<file path="src/rtl/dig_scan_ctrl_pkg.sv">
// Shared definitions for the seven-segment scan scheduler: bus address,
// register reset values, FSM state encoding and a one-hot helper.
package dig_scan_ctrl_pkg;

    localparam logic [31:0] PERI_ADDR_DIG_CTRL = 32'h0000_0040;
    localparam logic [7:0]  DSC_MASK_RST       = 8'hFF;
    localparam logic        DSC_RUN_RST        = 1'b1;

    typedef enum logic [1:0] {
        DSC_IDLE  = 2'd0,
        DSC_SHOW  = 2'd1,
        DSC_BLANK = 2'd2
    } dsc_state_e;

    function automatic logic [7:0] onehot8(input logic [2:0] i);
        return 8'b0000_0001 << i;
    endfunction

endpackage

</file>
<file path="src/rtl/dig_scan_ctrl.sv">
// Digit scan scheduler: control register (mask, run), SHOW/BLANK slot FSM,
// slot counter and digit index counter for an 8-digit seven-segment display.
module dig_scan_ctrl
    import dig_scan_ctrl_pkg::*;
#(
    parameter int NUM_DIG   = 8,
    parameter int SHOW_CYC  = 50000,
    parameter int BLANK_CYC = 500,
    parameter int CNT_W     = 32
) (
    input  logic        clk_i,
    input  logic        rst_n_i,
    input  logic        we_i,
    input  logic [31:0] addr_i,
    input  logic [31:0] data_i,
    output logic [31:0] rdata_o,
    output logic [2:0]  nibble_sel_o,
    output logic [7:0]  dig_en_o,
    output logic        blank_o,
    output logic        frame_done_o
);

    localparam logic [CNT_W-1:0] SHOW_LAST  = CNT_W'(SHOW_CYC - 1);
    localparam logic [CNT_W-1:0] BLANK_LAST = (BLANK_CYC > 0) ? CNT_W'(BLANK_CYC - 1) : '0;
    localparam logic [CNT_W-1:0] CNT_ONE    = CNT_W'(1);
    localparam logic [2:0]       IDX_LAST   = 3'(NUM_DIG - 1);
    localparam bit               NO_BLANK   = (BLANK_CYC == 0);

    dsc_state_e       state_q, state_d;
    logic [2:0]       idx_q, idx_d, idx_nxt;
    logic [CNT_W-1:0] cnt_q, cnt_d;
    logic [7:0]       mask_q, mask_d;
    logic             run_q, run_d;
    logic             wr_hit;
    logic             advance;
    logic             unused_data;

    // Bus writes are single-cycle strobes with no ready: a matching write is
    // always accepted on the edge that samples we_i high.
    assign wr_hit      = we_i && (addr_i == PERI_ADDR_DIG_CTRL);
    assign mask_d      = wr_hit ? data_i[7:0] : mask_q;
    assign run_d       = wr_hit ? data_i[8]   : run_q;
    assign unused_data = ^data_i[31:9];

    assign idx_nxt = (idx_q == IDX_LAST) ? 3'd0 : idx_q + 3'd1;
    assign advance = ((state_q == DSC_SHOW)  && (cnt_q == SHOW_LAST) && NO_BLANK) ||
                     ((state_q == DSC_BLANK) && (cnt_q == BLANK_LAST));

    always_ff @(posedge clk_i or negedge rst_n_i) begin
        if (!rst_n_i) begin
            state_q <= DSC_IDLE;
            idx_q   <= 3'd0;
            cnt_q   <= '0;
            mask_q  <= DSC_MASK_RST;
            run_q   <= DSC_RUN_RST;
        end else begin
            state_q <= state_d;
            idx_q   <= idx_d;
            cnt_q   <= cnt_d;
            mask_q  <= mask_d;
            run_q   <= run_d;
        end
    end

    // The incoming run value steers the FSM so a stop lands on the same edge
    // as the write, overriding any slot boundary.
    always_comb begin
        state_d = state_q;
        idx_d   = idx_q;
        cnt_d   = cnt_q;
        if (!run_d) begin
            state_d = DSC_IDLE;
            idx_d   = 3'd0;
            cnt_d   = '0;
        end else begin
            case (state_q)
                DSC_IDLE: begin
                    state_d = DSC_SHOW;
                    idx_d   = 3'd0;
                    cnt_d   = '0;
                end
                DSC_SHOW: begin
                    if (cnt_q == SHOW_LAST) begin
                        cnt_d = '0;
                        if (NO_BLANK) begin
                            idx_d = idx_nxt;
                        end else begin
                            state_d = DSC_BLANK;
                        end
                    end else begin
                        cnt_d = cnt_q + CNT_ONE;
                    end
                end
                DSC_BLANK: begin
                    if (cnt_q == BLANK_LAST) begin
                        state_d = DSC_SHOW;
                        cnt_d   = '0;
                        idx_d   = idx_nxt;
                    end else begin
                        cnt_d = cnt_q + CNT_ONE;
                    end
                end
                default: begin
                    state_d = DSC_IDLE;
                    idx_d   = 3'd0;
                    cnt_d   = '0;
                end
            endcase
        end
    end

    assign dig_en_o     = (state_q == DSC_SHOW) ? (onehot8(idx_q) & mask_q) : 8'h00;
    assign blank_o      = (state_q != DSC_SHOW);
    assign frame_done_o = advance && (idx_q == IDX_LAST) && run_d;
    assign nibble_sel_o = idx_q;
    assign rdata_o      = {13'b0, idx_q, 7'b0, run_q, mask_q};

endmodule

</file>
<file path="config.mk">
export PLATFORM = ihp-sg13g2
export DESIGN_NAME = dig_scan_ctrl
export DESIGN_NICKNAME = d
export VERILOG_FILES = /design/src/rtl/dig_scan_ctrl_pkg.sv /design/src/rtl/dig_scan_ctrl.sv
export SDC_FILE = /design/constraint.sdc
export NUM_CORES = 1
export LEC_CHECK = 0
export ABC_AREA = 0
export ABC_CLOCK_PERIOD_IN_PS = 1370
export BUFFER_PORTS_ARGS = -buffer_cell sg13g2_buf_2
export CAP_MARGIN = 20
export CORE_MARGIN = 20
export CORE_UTILIZATION = 45
export CTS_BUF_LIST = sg13g2_buf_16
export DETAILED_ROUTE_END_ITERATION = 10
export HOLD_SLACK_MARGIN = 0.03
export PLACE_DENSITY = 0.77
export REMOVE_ABC_BUFFERS = 1
export SLEW_MARGIN = 20
export SYNTH_ARGS = -nofsm -noshare
export SYNTH_HDL_FRONTEND = slang
export SYNTH_SLANG_ARGS = --single-unit
</file>
<file path="constraint.sdc">
create_clock -name clk_i -period 1.37 [get_ports clk_i]
set_clock_uncertainty 0.1 [all_clocks]
set_input_delay 0.274 -clock clk_i [delete_from_list [all_inputs] [get_ports clk_i]]
set_output_delay 0.274 -clock clk_i [all_outputs]
set_load 0.01 [all_outputs]
</file>
<file path="ihp-sg13g2_excerpts/config.mk">
# From ihp-sg13g2/config.mk (excerpt)
# The design's config.mk overrides what is set with ?=.
export DONT_USE_CELLS += \
sg13g2_lgcp_1 \
sg13g2_sighold \
sg13g2_slgcp_1 \
sg13g2_dfrbp_2
export CORE_MARGIN ?= 17.5
export PLACE_DENSITY ?= 0.65
export MIN_ROUTING_LAYER    ?= Metal2
export MAX_ROUTING_LAYER    ?= Metal5
</file>
<file path="ihp-sg13g2_excerpts/tech.lef">
# From ihp-sg13g2/lef/sg13g2_tech.lef (excerpt)
LAYER Metal2
  TYPE ROUTING ;
  DIRECTION VERTICAL ;
  PITCH 0.48 ;
  WIDTH 0.20 ;
END Metal2
LAYER Metal3
  TYPE ROUTING ;
  DIRECTION HORIZONTAL ;
  PITCH 0.42 ;
  WIDTH 0.20 ;
END Metal3
LAYER Metal4
  TYPE ROUTING ;
  DIRECTION VERTICAL ;
  PITCH 0.48 ;
  WIDTH 0.20 ;
END Metal4
LAYER Metal5
  TYPE ROUTING ;
  DIRECTION HORIZONTAL ;
  PITCH 0.42 ;
  WIDTH 0.20 ;
END Metal5
# From ihp-sg13g2/lef/sg13g2_stdcell.lef (excerpt)
SITE CoreSite
  CLASS CORE ;
  SIZE 0.48 BY 3.78 ;
END CoreSite
</file>
<file path="ihp-sg13g2_excerpts/setRC.tcl">
# From ihp-sg13g2/setRC.tcl (excerpt)
# kohm/um and pF/um, for estimates until the routed wires are extracted.
set_layer_rc -layer Metal2 -resistance 2.53519E-03 -capacitance 1.69121E-04
set_layer_rc -layer Metal3 -resistance 1.54329E-03 -capacitance 1.82832E-04
set_layer_rc -layer Metal4 -resistance 6.31424E-04 -capacitance 1.66454E-04
set_layer_rc -layer Metal5 -resistance 6.84051E-04 -capacitance 8.57431E-05
set_wire_rc -signal -resistance 2.07259E-03 -capacitance 1.73072E-04
set_wire_rc -clock -resistance 2.48603E-03 -capacitance 1.44812E-04
</file>
<file path="ihp-sg13g2_excerpts/cells.lib">
/* Parts of the Liberty data used for synthesis and timing (excerpt, values as in the source).
   Cells: for some kinds of gate, the type with the most total area after synthesis (run 1). Some
   cells of the worst setup path after synthesis (run 1) are included. Some of that path's arcs have
   their delay table, in full. Further tables are examples, with their first few index points only.
   Other cells, attributes and tables are omitted. */
/* ihp-sg13g2/lib/sg13g2_stdcell_typ_1p20V_25C.lib */
library (sg13g2_stdcell_typ_1p20V_25C) {
  delay_model : table_lookup;
  capacitive_load_unit (1,pf);
  leakage_power_unit : "1pW";
  time_unit : "1ns";
  voltage_unit : "1V";
  nom_temperature : 25;
  nom_voltage : 1.2;
  operating_conditions (sg13g2_stdcell_typ_1p20V_25C) {
    process : 1;
    temperature : 25;
    voltage : 1.2;
  }
  lu_table_template (TIMING_DELAY_7x7ds1) {
    variable_1 : input_net_transition;
    variable_2 : total_output_net_capacitance;
  }
  power_lut_template (passive_POWER_7x1ds1) {
    variable_1 : input_transition_time;
  }
  cell (sg13g2_buf_1) {
    area : 7.2576;
    pin (X) {
      direction : "output";
      function : "A";
      max_capacitance : 0.3;
      timing () {
        related_pin : "A";
        timing_sense : positive_unate;
        timing_type : combinational;
        cell_fall (TIMING_DELAY_7x7ds1) {
          index_1 ("0.0186, 0.0966, 0.174, 0.3294, 0.6408, 1.263, 2.5074");
          index_2 ("0.001, 0.0234, 0.039, 0.0648, 0.108, 0.18, 0.3");
          values ( \
            "0.0526983, 0.107891, 0.142774, 0.200168, 0.296146, 0.455843, 0.722237", \
            "0.0854813, 0.142136, 0.177085, 0.234525, 0.330515, 0.491617, 0.756459", \
            "0.105421, 0.163464, 0.198522, 0.256115, 0.352066, 0.511884, 0.778005", \
            "0.132725, 0.194589, 0.229552, 0.287209, 0.383192, 0.54323, 0.809102", \
            "0.16867, 0.237272, 0.27227, 0.32979, 0.425438, 0.585066, 0.851331", \
            "0.212305, 0.292907, 0.329177, 0.387075, 0.482603, 0.641712, 0.908017", \
            "0.262584, 0.362418, 0.402889, 0.463657, 0.559591, 0.719389, 0.985341" \
          );
        }
      }
    }
    pin (A) {
      direction : "input";
      capacitance : 0.00226339;
    }
  }
  cell (sg13g2_dfrbpq_1) {
    area : 48.9888;
    cell_leakage_power : 510.516;
    pin (Q) {
      direction : "output";
      function : "IQ";
      max_capacitance : 0.3;
    }
    pin (CLK) {
      direction : "input";
      capacitance : 0.00276968;
      internal_power () {
        rise_power (passive_POWER_7x1ds1) {
          index_1 ("0.0186, 0.0966, 0.174");
          values ( \
            "0.0110468, 0.0106605, 0.0106869" \
          );
        }
      }
    }
    pin (D) {
      direction : "input";
      capacitance : 0.00141962;
    }
    pin (RESET_B) {
      direction : "input";
      capacitance : 0.00508666;
    }
    ff (IQ,IQN) {
      clear : "RESET_B'";
      clocked_on : "CLK";
      next_state : "D";
    }
  }
  cell (sg13g2_nand4_1) {
    area : 10.8864;
    pin (Y) {
      direction : "output";
      function : "!(A*B*C*D)";
      max_capacitance : 0.3;
      timing () {
        related_pin : "B";
        timing_sense : negative_unate;
        timing_type : combinational;
        cell_fall (TIMING_DELAY_7x7ds1) {
          index_1 ("0.0186, 0.0966, 0.174, 0.3294, 0.6408, 1.263, 2.5074");
          index_2 ("0.001, 0.0234, 0.039, 0.0648, 0.108, 0.18, 0.3");
          values ( \
            "0.0712232, 0.249198, 0.371532, 0.573904, 0.912287, 1.4768, 2.41725", \
            "0.0971045, 0.281225, 0.404159, 0.607289, 0.945852, 1.51009, 2.45048", \
            "0.115536, 0.311595, 0.435433, 0.638403, 0.97753, 1.54208, 2.48256", \
            "0.142168, 0.366828, 0.495835, 0.701153, 1.0408, 1.60588, 2.54714", \
            "0.179651, 0.458491, 0.602686, 0.821321, 1.16821, 1.73442, 2.67545", \
            "0.235331, 0.597597, 0.774187, 1.02576, 1.4034, 1.98936, 2.93715", \
            "0.322433, 0.80121, 1.02814, 1.34115, 1.78887, 2.44142, 3.4374" \
          );
        }
      }
    }
    pin (A) {
      direction : "input";
      capacitance : 0.00287103;
    }
    pin (B) {
      direction : "input";
      capacitance : 0.00301034;
    }
    pin (C) {
      direction : "input";
      capacitance : 0.00302907;
    }
    pin (D) {
      direction : "input";
      capacitance : 0.00299934;
    }
  }
  cell (sg13g2_nor2_2) {
    area : 10.8864;
    cell_leakage_power : 165.861;
    pin (Y) {
      direction : "output";
      function : "!(A+B)";
      max_capacitance : 0.3;
    }
    pin (A) {
      direction : "input";
      capacitance : 0.00580332;
    }
    pin (B) {
      direction : "input";
      capacitance : 0.00560432;
    }
  }
  cell (sg13g2_nor4_2) {
    area : 21.7728;
    pin (Y) {
      direction : "output";
      function : "!(A+B+C+D)";
      max_capacitance : 0.6;
      timing () {
        related_pin : "C";
        timing_sense : negative_unate;
        timing_type : combinational;
        cell_rise (TIMING_DELAY_7x7ds1) {
          index_1 ("0.0186, 0.0966, 0.174, 0.3294, 0.6408, 1.263, 2.5074");
          index_2 ("0.001, 0.0468, 0.078, 0.1296, 0.216, 0.36, 0.6");
          values ( \
            "0.0914896, 0.366506, 0.550948, 0.855455, 1.36546, 2.2153, 3.6316", \
            "0.115165, 0.392629, 0.577629, 0.883228, 1.39341, 2.24354, 3.6603", \
            "0.13108, 0.416917, 0.602156, 0.908036, 1.41844, 2.26848, 3.6865", \
            "0.153907, 0.466131, 0.653109, 0.959166, 1.47017, 2.32141, 3.73868", \
            "0.184139, 0.555214, 0.753106, 1.06475, 1.57717, 2.42881, 3.84633", \
            "0.230443, 0.693614, 0.92144, 1.25852, 1.78741, 2.64101, 4.05772", \
            "0.308915, 0.898428, 1.17894, 1.57503, 2.16212, 3.05847, 4.48963" \
          );
        }
      }
    }
    pin (A) {
      direction : "input";
      capacitance : 0.00575888;
    }
    pin (B) {
      direction : "input";
      capacitance : 0.00571716;
    }
    pin (C) {
      direction : "input";
      capacitance : 0.00567206;
    }
    pin (D) {
      direction : "input";
      capacitance : 0.00553397;
    }
  }
  cell (sg13g2_xor2_1) {
    area : 14.5152;
    cell_leakage_power : 184.817;
    pin (X) {
      direction : "output";
      function : "(A^B)";
      max_capacitance : 0.3;
    }
    pin (A) {
      direction : "input";
      capacitance : 0.00574527;
    }
    pin (B) {
      direction : "input";
      capacitance : 0.00513561;
    }
  }
}
</file>
Yosys cells after proc, flatten, opt, wreduce, memory -nomap -nowiden --
Index checks and enable logic that the tools add are counted.
Storage, ports and cells: register bits 46, input port bits 67, output and inout port bits 45, logic and storage cells 40
Operators by class: $add $sub $neg 2, eq/ne operators 10, shift-type cells 1, muxes and demuxes 14, bitwise gates (word level) 1, reduce and logical (&&, ||, !) cells 7
Operator list (count):
- 32-bit 2-to-1 mux | 3
- 32-bit one-hot mux with 2 select lines | 1
- 32-bit by 1-bit adder with 32-bit output, second input constant | 1
- 32-bit by 16-bit == test with 1-bit output, second input constant | 1
- 32-bit by 7-bit == test with 1-bit output, second input constant | 1
- 32-bit by 9-bit == test with 1-bit output, second input constant | 1
- 3-bit 2-to-1 mux | 3
- 8-bit AND | 1
- 8-bit 2-to-1 mux | 1
- 1-bit by 3-bit << shifter with 8-bit output, first input constant | 1
- 2-bit 2-to-1 mux | 3
- 3-bit by 2-bit inequality test with 1-bit output, second input constant | 2
- 2-bit one-hot mux with 3 select lines | 1
- 3-bit one-hot mux with 2 select lines | 1
- 1-bit logical AND | 4
- 2-bit AND reduction | 2
- 3-bit by 1-bit adder with 3-bit output, second input constant | 1
- 3-bit == test, second input constant | 1
- 2-bit by 1-bit == test with 1-bit output, second input constant | 1
- 2-bit == test, second input constant | 1
- 2-bit zero test | 1
- 2-bit by 1-bit inequality test with 1-bit output, second input constant | 1
- 2-bit inequality test, second input constant | 1
- 1-bit 2-to-1 mux | 1

Longest topological paths before layout --
Gate-level depths: netlist (run 1).
depth after elaboration 5, gate-level depth with buffers 8, gate-level depth less buffers 6

Worst setup path before layout (run 1) --
Ideal clock, no wire load.
kind input to output, start point input port addr_i[0], end point output port frame_done_o, data arrival time 1.215 ns, data required time 0.996 ns, path slack -0.219 ns, stages 6, buffers on the path 1, cell sequence or4_1 -> nor4_2 -> nand4_1 -> mux2_1 -> buf_1 -> nor3_1
On the way: word-level cells in the longest chain between the ends 4
Ends and longest elaborated chain:
- from (decl) | RTL line dig_scan_ctrl.sv:14 | input logic [31:0] addr_i,
- 32-bit by 7-bit == test with 1-bit output | RTL line dig_scan_ctrl.sv:40 | assign wr_hit = we_i && (addr_i == PERI_ADDR_DIG_CTRL);
- 1-bit logical AND | RTL line dig_scan_ctrl.sv:40
- 1-bit 2-to-1 mux | RTL line dig_scan_ctrl.sv:42 | assign run_d = wr_hit ? data_i[8] : run_q;
- 1-bit logical AND | RTL line dig_scan_ctrl.sv:114 | assign frame_done_o = advance && (idx_q == IDX_LAST) && run_d;
- to (decl) | RTL line dig_scan_ctrl.sv:20 | output logic frame_done_o
Every way passes these cells.

Worst setup path after layout (run 1) --
start point input port addr_i[26], end point output port frame_done_o
The elaborated chain is that of the path after synthesis.

Use of the excerpt's cells after synthesis (run 1) --
Instances and area:
- dfrbpq_1 | count 46, total area 2253.5 sq um
- xor2_1 | count 19, total area 275.8 sq um
- nor2_2 | count 20, total area 217.7 sq um
- buf_1 | count 29, total area 210.5 sq um
- nand4_1 | count 13, total area 141.5 sq um
- nor4_2 | count 2, total area 43.5 sq um
- other types (27) | count 174, total area 1738.1 sq um
- all cells | count 303, total area 4880.7 sq um

Cell delays on the worst setup path before layout (run 1) --
Ideal clock, no wire load.
Launch: kind input to output, arrival at the input port 0.2740 ns
Arc by arc:
- or4_1 | timing arc A -> X, edge in and out fall -> fall, input transition 0.0000 ns, output load 0.0056 pF, cell delay 0.1981 ns, output arrival 0.4721 ns
- nor4_2 | timing arc C -> Y, edge in and out fall -> rise, input transition 0.0505 ns, output load 0.0062 pF, cell delay 0.1326 ns, output arrival 0.6047 ns
- nand4_1 | timing arc B -> Y, edge in and out rise -> fall, input transition 0.1165 ns, output load 0.0050 pF, cell delay 0.1353 ns, output arrival 0.7400 ns
- mux2_1 | timing arc S -> X, edge in and out fall -> fall, input transition 0.1126 ns, output load 0.0074 pF, cell delay 0.1621 ns, output arrival 0.9022 ns
- buf_1 | timing arc A -> X, edge in and out fall -> fall, input transition 0.0476 ns, output load 0.0280 pF, cell delay 0.1308 ns, output arrival 1.0330 ns
- nor3_1 | timing arc A -> Y, edge in and out fall -> rise, input transition 0.0936 ns, output load 0.0100 pF, cell delay 0.1819 ns, output arrival 1.2149 ns
End of the path: data arrival time 1.2149 ns, data required time 0.9960 ns, path slack -0.2189 ns

==> results of run 1 <==
==> per-stage QoR <==
stage                     hold WS [ps]  utilization, %  instance area, µm²  std cells  power, mW
after floorplan                    173               -                4690        290       1.83
after global placement             185            57.9                5890        424       1.89
after detailed placement           192            57.9                5890        424       1.89
after CTS                          142            63.1                6420        439       3.25
after global routing               125            64.5                6570        441       3.30
final                              148            64.5                6570        441       3.24
==> kinds of logic (layout without fill, tap and decap cells) <==
| kind of cell | count (synthesis) | after routing |
|---|---|---|
| DFF | 46 | 46 |
| muxes | 2 | 2 |
| and+or+nand+nor | 156 | 156 |
| buffers and inverters | 49 | 168 |
| other | 1 | 20 |
| xor gates and xnor gates | 30 | 30 |
| AOI/OAI and AO/OA | 19 | 19 |
==> what timing repair did <==
item | CTS | global route
endpoints found under the setup margin | 36 | 46
pin swaps | 4 | 9
setup buffers | 4 | 7
resized for setup | 13 | 23
==> worst register-to-register path: cells and delay by family (launching register included) <==
kind            cells  stage delay (ps)
simple gates        4              550
buf+inv             3              360
flops               1              190
compound gates      1              100
==> area by class of cell <==
type	count	area, µm²
fillers	513	3620
multi-input cells	207	2340
flip-flops and latches	46	2260
repair buffers	140	1310
clock buffers	9	408
tie cells	20	145
inverters	17	94.3
clock inverters	2	10.9
==> worst min path at each step <==
| stage | start | to | slack, ps | depth (start not counted) |
|---|---|---|---|---|
| floorplan | mask_q[0]$_DFFE_PN1P_ | mask_q[0]$_DFFE_PN1P_ | 170 | 2 |
| finish | data_i[6] | mask_q[6]$_DFFE_PN1P_ | 150 | 2 |
| global placement | state_q[0]$_DFFE_PN0P_ | state_q[0]$_DFFE_PN0P_ | 190 | 1 |
| CTS | data_i[6] | mask_q[6]$_DFFE_PN1P_ | 140 | 2 |
| global route | data_i[6] | mask_q[6]$_DFFE_PN1P_ | 130 | 2 |
| detailed placement | mask_q[2]$_DFFE_PN1P_ | mask_q[2]$_DFFE_PN1P_ | 190 | 2 |
==> routing by layer <==
layer | vias up | GRT usage [%] | wire length, µm
Metal4 | 0 | 0 | 136
Metal3 | 31 | 9.36 | 4040
Metal5 | - | 0 | 0
Metal1 | 1311 | - | -
Metal2 | 1152 | 20.4 | 6720
==> state kept, by name, indices dropped and copies added, names as in the netlist <==
name / cells
cnt_q: 32
mask_q: 8
nibble_sel_o: 3
run_q: 1
state_q: 2
==> layout by cell type, fill, tap and decap left out, types with 11 or more instances in the layout <==
cell      Yosys  layout
nor2_2       20      21
inv_1        17      18
xnor2_1      11      11
dfrbpq_1     46      43
tielo         1      20
buf_2         0      74
nand2_1      28      26
buf_1        29      56
nor3_1       18      13
xor2_1       19      19
nand3_1      12      12
nor2_1       12      11
nand4_1      13      13
==> synthesized netlist by cell type, drive strengths merged <==
cell type  number  area, µm²
a21o            3       38.1
a21oi           3       27.2
a221oi          1       14.5
a22oi           2       21.7
and2            3       27.2
and3            5       63.5
and4            3       43.5
buf            32        325
dfrbpq         46       2250
inv            17       92.5
mux2            2       36.3
nand2          28        203
nand2b          6       54.4
nand3          12        109
nand3b          4       50.8
nand4          13        142
nor2           32        305
nor2b           5       49.0
nor3           19        180
nor4           17        207
o21ai          10       90.7
or2             4       36.3
or3             2       25.4
or4             3       43.5
tielo           1       7.26
xnor2          11        160
xor2           19        276
==> power groups by stage <==
stage          clock network, mW  logic, mW  registers, mW
2_1_floorplan                  0     0.0147           1.81
3_3_place_gp                   0     0.0768           1.81
3_5_place_dp                   0     0.0789           1.81
4_1_cts                     1.37     0.0812           1.80
5_1_grt                     1.41     0.0953           1.80
6_report                    1.35     0.0859           1.80
==> out/metrics.yaml, run 1 <==
h-tree-depth: 3
synth_xor_area_share_pct: 8.92
dr.pass1.iters: 4
grtUsageTotal_pct: 7.09
synth_compound_area_share_pct: 3.94
finalSetupViolations: 36
clk_pin_slew_ps: 20
period_minus_slack_ps: 1610
crit_path_start_kind: "input port"
viasPerCell: 5.66
ant_nets: 0
synth.cell_area_um2: 4880
crit_slowest_cell: "or4_1"
worstMarginPinSlew_ps: 209
power_density_nw_per_um2: 493
gp_congestion: 0.514
pwr-share-comb_pct: 2.7
antenna_found_initial: 0
die_w_um: 144
synth_comb_area_leader: "simple AND/OR/NAND/NOR gates"
cp.required_ps: 1000
syn_to_final_growth_pct: 34.6
cp_data_arrival_time_ps: 1230
hold_viol: 0
synth_area_per_cell_um2: 16.1
reg2reg_from: "cnt_q[16]$_DFF_PN0_"
fp.dieH_um: 144
root_buffer: "buf_16"
start_util_pct: 47.9
sw_frac_of_total_pct: 13.6
grt_overflow: 0
vias: 2494
final_nets: 508
slew_violations: 0
insertion_delay_ps: 160
boundaryPins: 112
grt_max_degree: 9
reg2reg_depth: 8
path_depth: 7
fanout_violations: 0
drive_gt1_share_pct: 31.7
drt_iter0_drc: 172
clkPwrFrac_pct: 41.8
cp-startpoint: "addr_i[26]"
grt_pass1_wl_um: 16800
grt_pass1_vias: 2535
core_area_um2: 10200
numPortBuffers: 68
slew-limit-headroom_pct: 91.7
antenna_cells: 0
path_buf_inv: 2
yosysUniqueCellTypes: 33
drt-total-wl_um: 10900
num_rows: 26
crit_end: "frame_done_o"
reg2reg_slack_ps: -70
cts_made_buffers: 9
r2r_end: "cnt_q[4]$_DFF_PN0_"
crit_family: "simple AND/OR/NAND/NOR gates"
timing.final.crit_share_pct: 117
die_area_um2: 20800
rsz0062_at_grt: "true"
ctsHoldBuffers: 0
crit_path_max_fanout: 2
tns_ps: -5820
p_int_mw: 2.80
status: "finished with violations"
p_leak_nw: 272
dp_hpwl_um: 8690
wire_per_inst_um: 24.7
clockBufferDepth: 2
path_cells: "buf_8, or4_1, nor4_2, nand4_1, mux2_2, nor3_2, buf_2"
yosys.area_share.simple_pct: 31.5
pre_cts_ws_ps: -318
peakVddDrop_mv: 10.3
ys_ff_latch: 46
setup_slack_ps: -236
hold_class: "in -> reg"
yosysWarnings: 1
endpoint_kind: "output pin"
tritoncts: "done"
cp_slowest_stage_delay_ps: 210
max_cap_viol_count: 0
switchingPower_mw: 0.441
fmax_mhz: 623
seqPwrFrac_pct: 55.6
syn_inst: 303
critPathKind: "in -> out"
synthMuxAreaShare_pct: 0.744
nWellTaps: 0
failed_checks: "setup timing"
ys_seq_area_share_pct: 46.2
drc: 0
clock_sinks: 46
Note: power is estimated with default switching activity, not from simulation.
==> run 2: changes to the inputs <==
--- a/config.mk
+++ b/config.mk
@@ -9,6 +9,7 @@
 export ABC_CLOCK_PERIOD_IN_PS = 1370
 export BUFFER_PORTS_ARGS = -buffer_cell sg13g2_buf_2
 export CAP_MARGIN = 20
+export CORE_ASPECT_RATIO = 2
 export CORE_MARGIN = 20
 export CORE_UTILIZATION = 45
 export CTS_BUF_LIST = sg13g2_buf_16
==> run 2 against run 1 <==
  * The flow still finishes with violations (setup timing)
  * Count of clock-buffer cells in the layout unchanged
  * Sequential power about the same
  * Utilization decreased by 2.4 points
  * Critical path type is now in -> reg
  * Largest power group unchanged
  * Highest routed layer unchanged
==> out/metrics.yaml, run 2 (synthesized netlist as in run 1, its figures left out) <==
wl_metal4_um: 654
reg2reg_from: "cnt_q[18]$_DFF_PN0_"
sw_frac_of_total_pct: 13.6
drc: 0
crit_path_start_kind: "input port"
gp_congestion: 0.576
nWellTaps: 0
period_minus_slack_ps: 1650
p_leak_nw: 298
drt-total-wl_um: 11500
clk_pin_slew_ps: 20
dp_hpwl_um: 9280
cts_made_buffers: 9
pre_cts_ws_ps: -401
top_register: "cnt_q"
dr.pass1.iters: 4
power_density_nw_per_um2: 494
setup_slack_ps: -279
core_area_um2: 10500
grtUsageTotal_pct: 7.82
die_area_um2: 21300
failed_checks: "setup timing"
fin_area_um2: 6550
hold_path_end: "mask_q[0]$_DFFE_PN1P_"
nFillCells: 535
reg2reg_depth: 7
min_from: "data_i[0]"
largest_register_ffs: 32
max_cap_viol_count: 0
die_w_um: 114
grt_pass1_vias: 2552
p_int_mw: 2.80
fp.dieH_um: 187
place_area_um2: 5900
grt_overflow: 0
switchingPower_mw: 0.440
drive_gt1_share_pct: 31.0
insertion_delay_ps: 160
root_buffer: "buf_16"
peakVddDrop_mv: 9.13
clockBufferDepth: 2
cp.required_ps: 1310
start_util_pct: 46.3
clkPwrFrac_pct: 41.8
slew-limit-headroom_pct: 90.7
wl_metal2_um: 7030
rsz0062_at_grt: "true"
multi_input_area_um2: 2300
ant_nets: 0
cp_slowest_stage_delay_ps: 220
grt_pass1_wl_um: 17500
timing.final.crit_share_pct: 120
tns_ps: -7740
endpoint_kind: "flop"
final_nets: 515
final_common_cell: "buf_2"
seqPwrFrac_pct: 55.6
worstMarginPinSlew_ps: 234
cp_data_arrival_time_ps: 1580
route.metal3.wl_um: 3770
crit_slowest_cell: "or4_1"
r2r_end: "cnt_q[29]$_DFF_PN0_"
pwr-share-comb_pct: 2.6
numPortBuffers: 68
critPathKind: "in -> reg"
fanout_violations: 0
num_rows: 38
reg2reg_slack_ps: -120
viasPerCell: 5.78
hold_viol: 0
crit_path_max_fanout: 8
antenna_cells: 0
hold_depth: 2
fmax_mhz: 607
seqCellArea_um2: 2250
finalSetupViolations: 37
wire_per_inst_um: 25.6
h-tree-depth: 3
final_cell_mix: "78 x buf_2, 60 x buf_1, 46 x dfrbpq_1"
slew_violations: 0
vias: 2591
hold_class: "in -> reg"
syn_to_final_growth_pct: 34.2
clock_sinks: 46
status: "finished with violations"
tritoncts: "done"
boundaryPins: 112
grt_max_degree: 9
antenna_found_initial: 0
path_cells: "buf_8, or4_1, nor4_2, nand4_1, mux2_2, buf_2, a21o_2, buf_1, nor3_2"
drt_iter0_drc: 216
[run 2: cell count changes in the layout (fill, tap and decap cells not counted), moves of 4 or more]
cell,delta
buf_2,+4
nor4_2,-4
buf_1,+4
nor4_1,+4
[run 2: worst max path at each step]
stage	cells past startpoint	to	start	slack (ps)
after floorplan	6	cnt_q[14]$_DFF_PN0_	addr_i[0]	-470
final	9	cnt_q[14]$_DFF_PN0_	addr_i[26]	-280
after global routing	9	cnt_q[14]$_DFF_PN0_	addr_i[26]	-310
after global placement	8	cnt_q[17]$_DFF_PN0_	addr_i[0]	-320
after detailed placement	8	cnt_q[19]$_DFF_PN0_	addr_i[0]	-400
after CTS	9	cnt_q[25]$_DFF_PN0_	addr_i[26]	-280
[run 2: repair_timing]
| item | in CTS | in global routing |
|---|---|---|
| resized for setup | 11 | 18 |
| hold buffers | 0 | 0 |
| setup endpoints to repair | 38 | 46 |
| pin swaps | 5 | 6 |
| gates cloned | 0 | 0 |
| setup buffers | 3 | 4 |
[run 2: cell type report]
class	instances	area share, %
Clock buffer	9	6.23
Tie cell	20	2.22
Multi-Input combinational cell	207	35.1
Timing Repair Buffer	147	20.4
Sequential cell	46	34.4
Clock inverter	2	0.166
Inverter	17	1.44
[run 2: worst max-delay path, delay by kind of cell]
kind | cells | cell delay (ps)
buffers and inverters | 3 | 270
and+or+nand+nor | 4 | 630
AOI/OAI and AO/OA | 1 | 220
muxes | 1 | 190
[run 2: per-stage QoR]
stage	hold WS, ps	util, %	instances	power (mW)
detailed placement	190	56.0	431	1.89
finish	147	62.1	448	3.24
global placement	186	56.0	431	1.89
CTS	134	60.9	445	3.25
floorplan	173	-	290	1.83
global route	129	62.1	448	3.32
[run 2: layer usage]
| metal | global-route usage (%) | part of all wire, % | vias to the layer above |
|---|---|---|---|
| Metal3 | 9.14 | 33 | 75 |
| Metal5 | 0 | 0 | - |
| Metal4 | 0 | 5.7 | 0 |
| Metal1 | - | - | 1326 |
| Metal2 | 23.6 | 61 | 1190 |
[run 2: power by group through the flow]
stage,logic [mW],clock network [mW],registers [mW]
finish,0.0831,1.35,1.80
global route,0.0924,1.43,1.80
CTS,0.0802,1.38,1.80
detailed placement,0.0780,0,1.81
global placement,0.0759,0,1.81
floorplan,0.0147,0,1.81
==> run 3: changes to the inputs <==
--- a/config.mk
+++ b/config.mk
@@ -9,13 +9,15 @@
 export ABC_CLOCK_PERIOD_IN_PS = 1370
 export BUFFER_PORTS_ARGS = -buffer_cell sg13g2_buf_2
 export CAP_MARGIN = 20
+export CELL_PAD_IN_SITES_DETAIL_PLACEMENT = 1
+export CELL_PAD_IN_SITES_GLOBAL_PLACEMENT = 1
 export CORE_ASPECT_RATIO = 2
 export CORE_MARGIN = 20
-export CORE_UTILIZATION = 45
+export CORE_UTILIZATION = 35
 export CTS_BUF_LIST = sg13g2_buf_16
 export DETAILED_ROUTE_END_ITERATION = 10
 export HOLD_SLACK_MARGIN = 0.03
-export PLACE_DENSITY = 0.77
+export PLACE_DENSITY_LB_ADDON = 0.1
 export REMOVE_ABC_BUFFERS = 1
 export SLEW_MARGIN = 20
 export SYNTH_ARGS = -nofsm -noshare
==> run 3 against run 2 <==
  * The flow still finishes with violations (setup timing)
  * Setup slack worse by 81 ps
  * Via count is 2.6% lower
  * Maximum frequency is 4.7% lower
  * Count of clock-buffer cells in the layout stayed put
  * Die area is 20% higher
  * Non-clock buffer count is 20 higher
  * Clock power hardly changed
  * Combinational power is 6.1% higher
  * First-iteration DRC count is 40% lower
  * Critical path depth is 1 lower
  * Cell count is 4.5% higher
  * Wire length is 6.8% higher
  * Largest cell class unchanged
==> out/metrics.yaml, run 3 (synthesized netlist as in run 1, its figures left out) <==
status: "finished with violations"
failed_checks: "setup timing"
drive_gt1_share_pct: 29.5
top_register: "cnt_q"
endpoint_kind: "output pin"
cts_made_buffers: 9
dr.pass1.iters: 4
fanout_violations: 0
viasPerCell: 5.39
grtUsageTotal_pct: 6.85
path_cells: "buf_8, or4_1, nor4_2, buf_1, nand4_1, mux2_2, nor3_2, buf_2"
core_area_um2: 13500
dp_hpwl_um: 10100
drt_iter0_drc: 130
max_cap_viol_count: 0
hold_viol: 0
root_buffer: "buf_16"
worstMarginPinSlew_ps: 222
fin_util_pct: 50.1
cp_slowest_stage_delay_ps: 210
setup_slack_ps: -359
pre_cts_ws_ps: -447
cp_data_arrival_time_ps: 1360
finalNonFillerCells: 468
slew-limit-headroom_pct: 91.1
die_w_um: 124
tritoncts: "done"
gp_congestion: 0.656
numPortBuffers: 68
fmax_mhz: 578
multi_input_area_um2: 2300
cp.required_ps: 1000
grt_overflow: 0
grt_pass1_wl_um: 18700
nWellTaps: 0
final_cell_mix: "77 x buf_1, 76 x buf_2, 45 x dfrbpq_1"
critPathKind: "in -> out"
nFillCells: 960
wire_per_inst_um: 26.2
tns_ps: -9720
crit_path_max_fanout: 2
largest_register_ffs: 32
crit_slowest_cell: "or4_1"
rsz0062_at_grt: "true"
placed_cells: 447
final_common_cell: "buf_1"
clockBufferDepth: 2
ant_nets: 0
fp.dieH_um: 207
hold_class: "in -> reg"
boundaryPins: 112
period_minus_slack_ps: 1730
grt_max_degree: 9
power_density_nw_per_um2: 482
peakVddDrop_mv: 5.19
antenna_cells: 0
die_area_um2: 25600
grt_pass1_vias: 2625
drc: 0
finalSetupViolations: 43
clk_pin_slew_ps: 20
crit_path_start_kind: "input port"
p_leak_nw: 419
timing.final.crit_share_pct: 126
drt-total-wl_um: 12200
vias: 2523
antenna_found_initial: 0
syn_to_final_growth_pct: 38.4
finalPower_mw: 3.26
clock_sinks: 46
insertion_delay_ps: 160
h-tree-depth: 3
start_util_pct: 36.2
seqCellArea_um2: 2260
num_rows: 43
slew_violations: 0
final_nets: 535
==> run 3: changes by cell type in the layout (fill, tap and decap cells not counted), sizes merged <==
cell | before | now
buf | 156 | 176
==> run 3: stage by stage <==
step	hold WS, ps	instance area, µm²
global placement	184	6090
global route	133	6760
detailed placement	188	6090
finish	151	6760
floorplan	173	4690
CTS	136	6680
==> run 3: final cells by class <==
| class | count | area share (%) |
|---|---|---|
| clock buffers | 9 | 6.04 |
| multi-input cells | 207 | 34.0 |
| flip-flops and latches | 46 | 33.4 |
| repair buffers | 167 | 22.8 |
| clock inverters | 2 | 0.161 |
| inverters | 17 | 1.40 |
| tie cells | 20 | 2.15 |
==> run 3: repair_timing <==
item,CTS,global route
setup endpoints to repair,42,55
gates resized for setup,14,11
pin swaps,9,0
setup buffers,11,4
hold buffers,0,0
==> run 3: where the power goes <==
part / internal (mW) / switching (mW)
registers: 1.80 / 0.00000327
clock network: 0.958 / 0.412
logic: 0.0419 / 0.0462
total: 2.80 / 0.458
==> run 3: final timing paths <==
check                      slack (ps)  cells after the start                     to             startpoint
min reg2reg                       190                      2  mask_q[6]$_DFFE_PN1P_  mask_q[6]$_DFFE_PN1P_
max                              -360                      8           frame_done_o             addr_i[26]
max in group asynchronous         610                      3  mask_q[5]$_DFFE_PN1P_                rst_n_i
min                               150                      2  mask_q[4]$_DFFE_PN1P_              data_i[4]
min in group asynchronous         260                      1  mask_q[6]$_DFFE_PN1P_                rst_n_i
max reg2reg                      -150                      7    cnt_q[29]$_DFF_PN0_    cnt_q[17]$_DFF_PN0_
==> run 3: worst max-delay path: cells and delay by family <==
| kind | cells | cell delay (ps) |
|---|---|---|
| mux | 1 | 200 |
| buf+inv | 3 | 290 |
| simple gates | 4 | 610 |
==> run 3: metal layers <==
layer / up-vias / global-route usage [%] / wire (µm)
Metal1: 1370 / - / -
Metal2: 1111 / 20.1 / 7220
Metal3: 39 / 8.80 / 4620
Metal4: 3 / 0.131 / 366
Metal5: - / 0 / 28
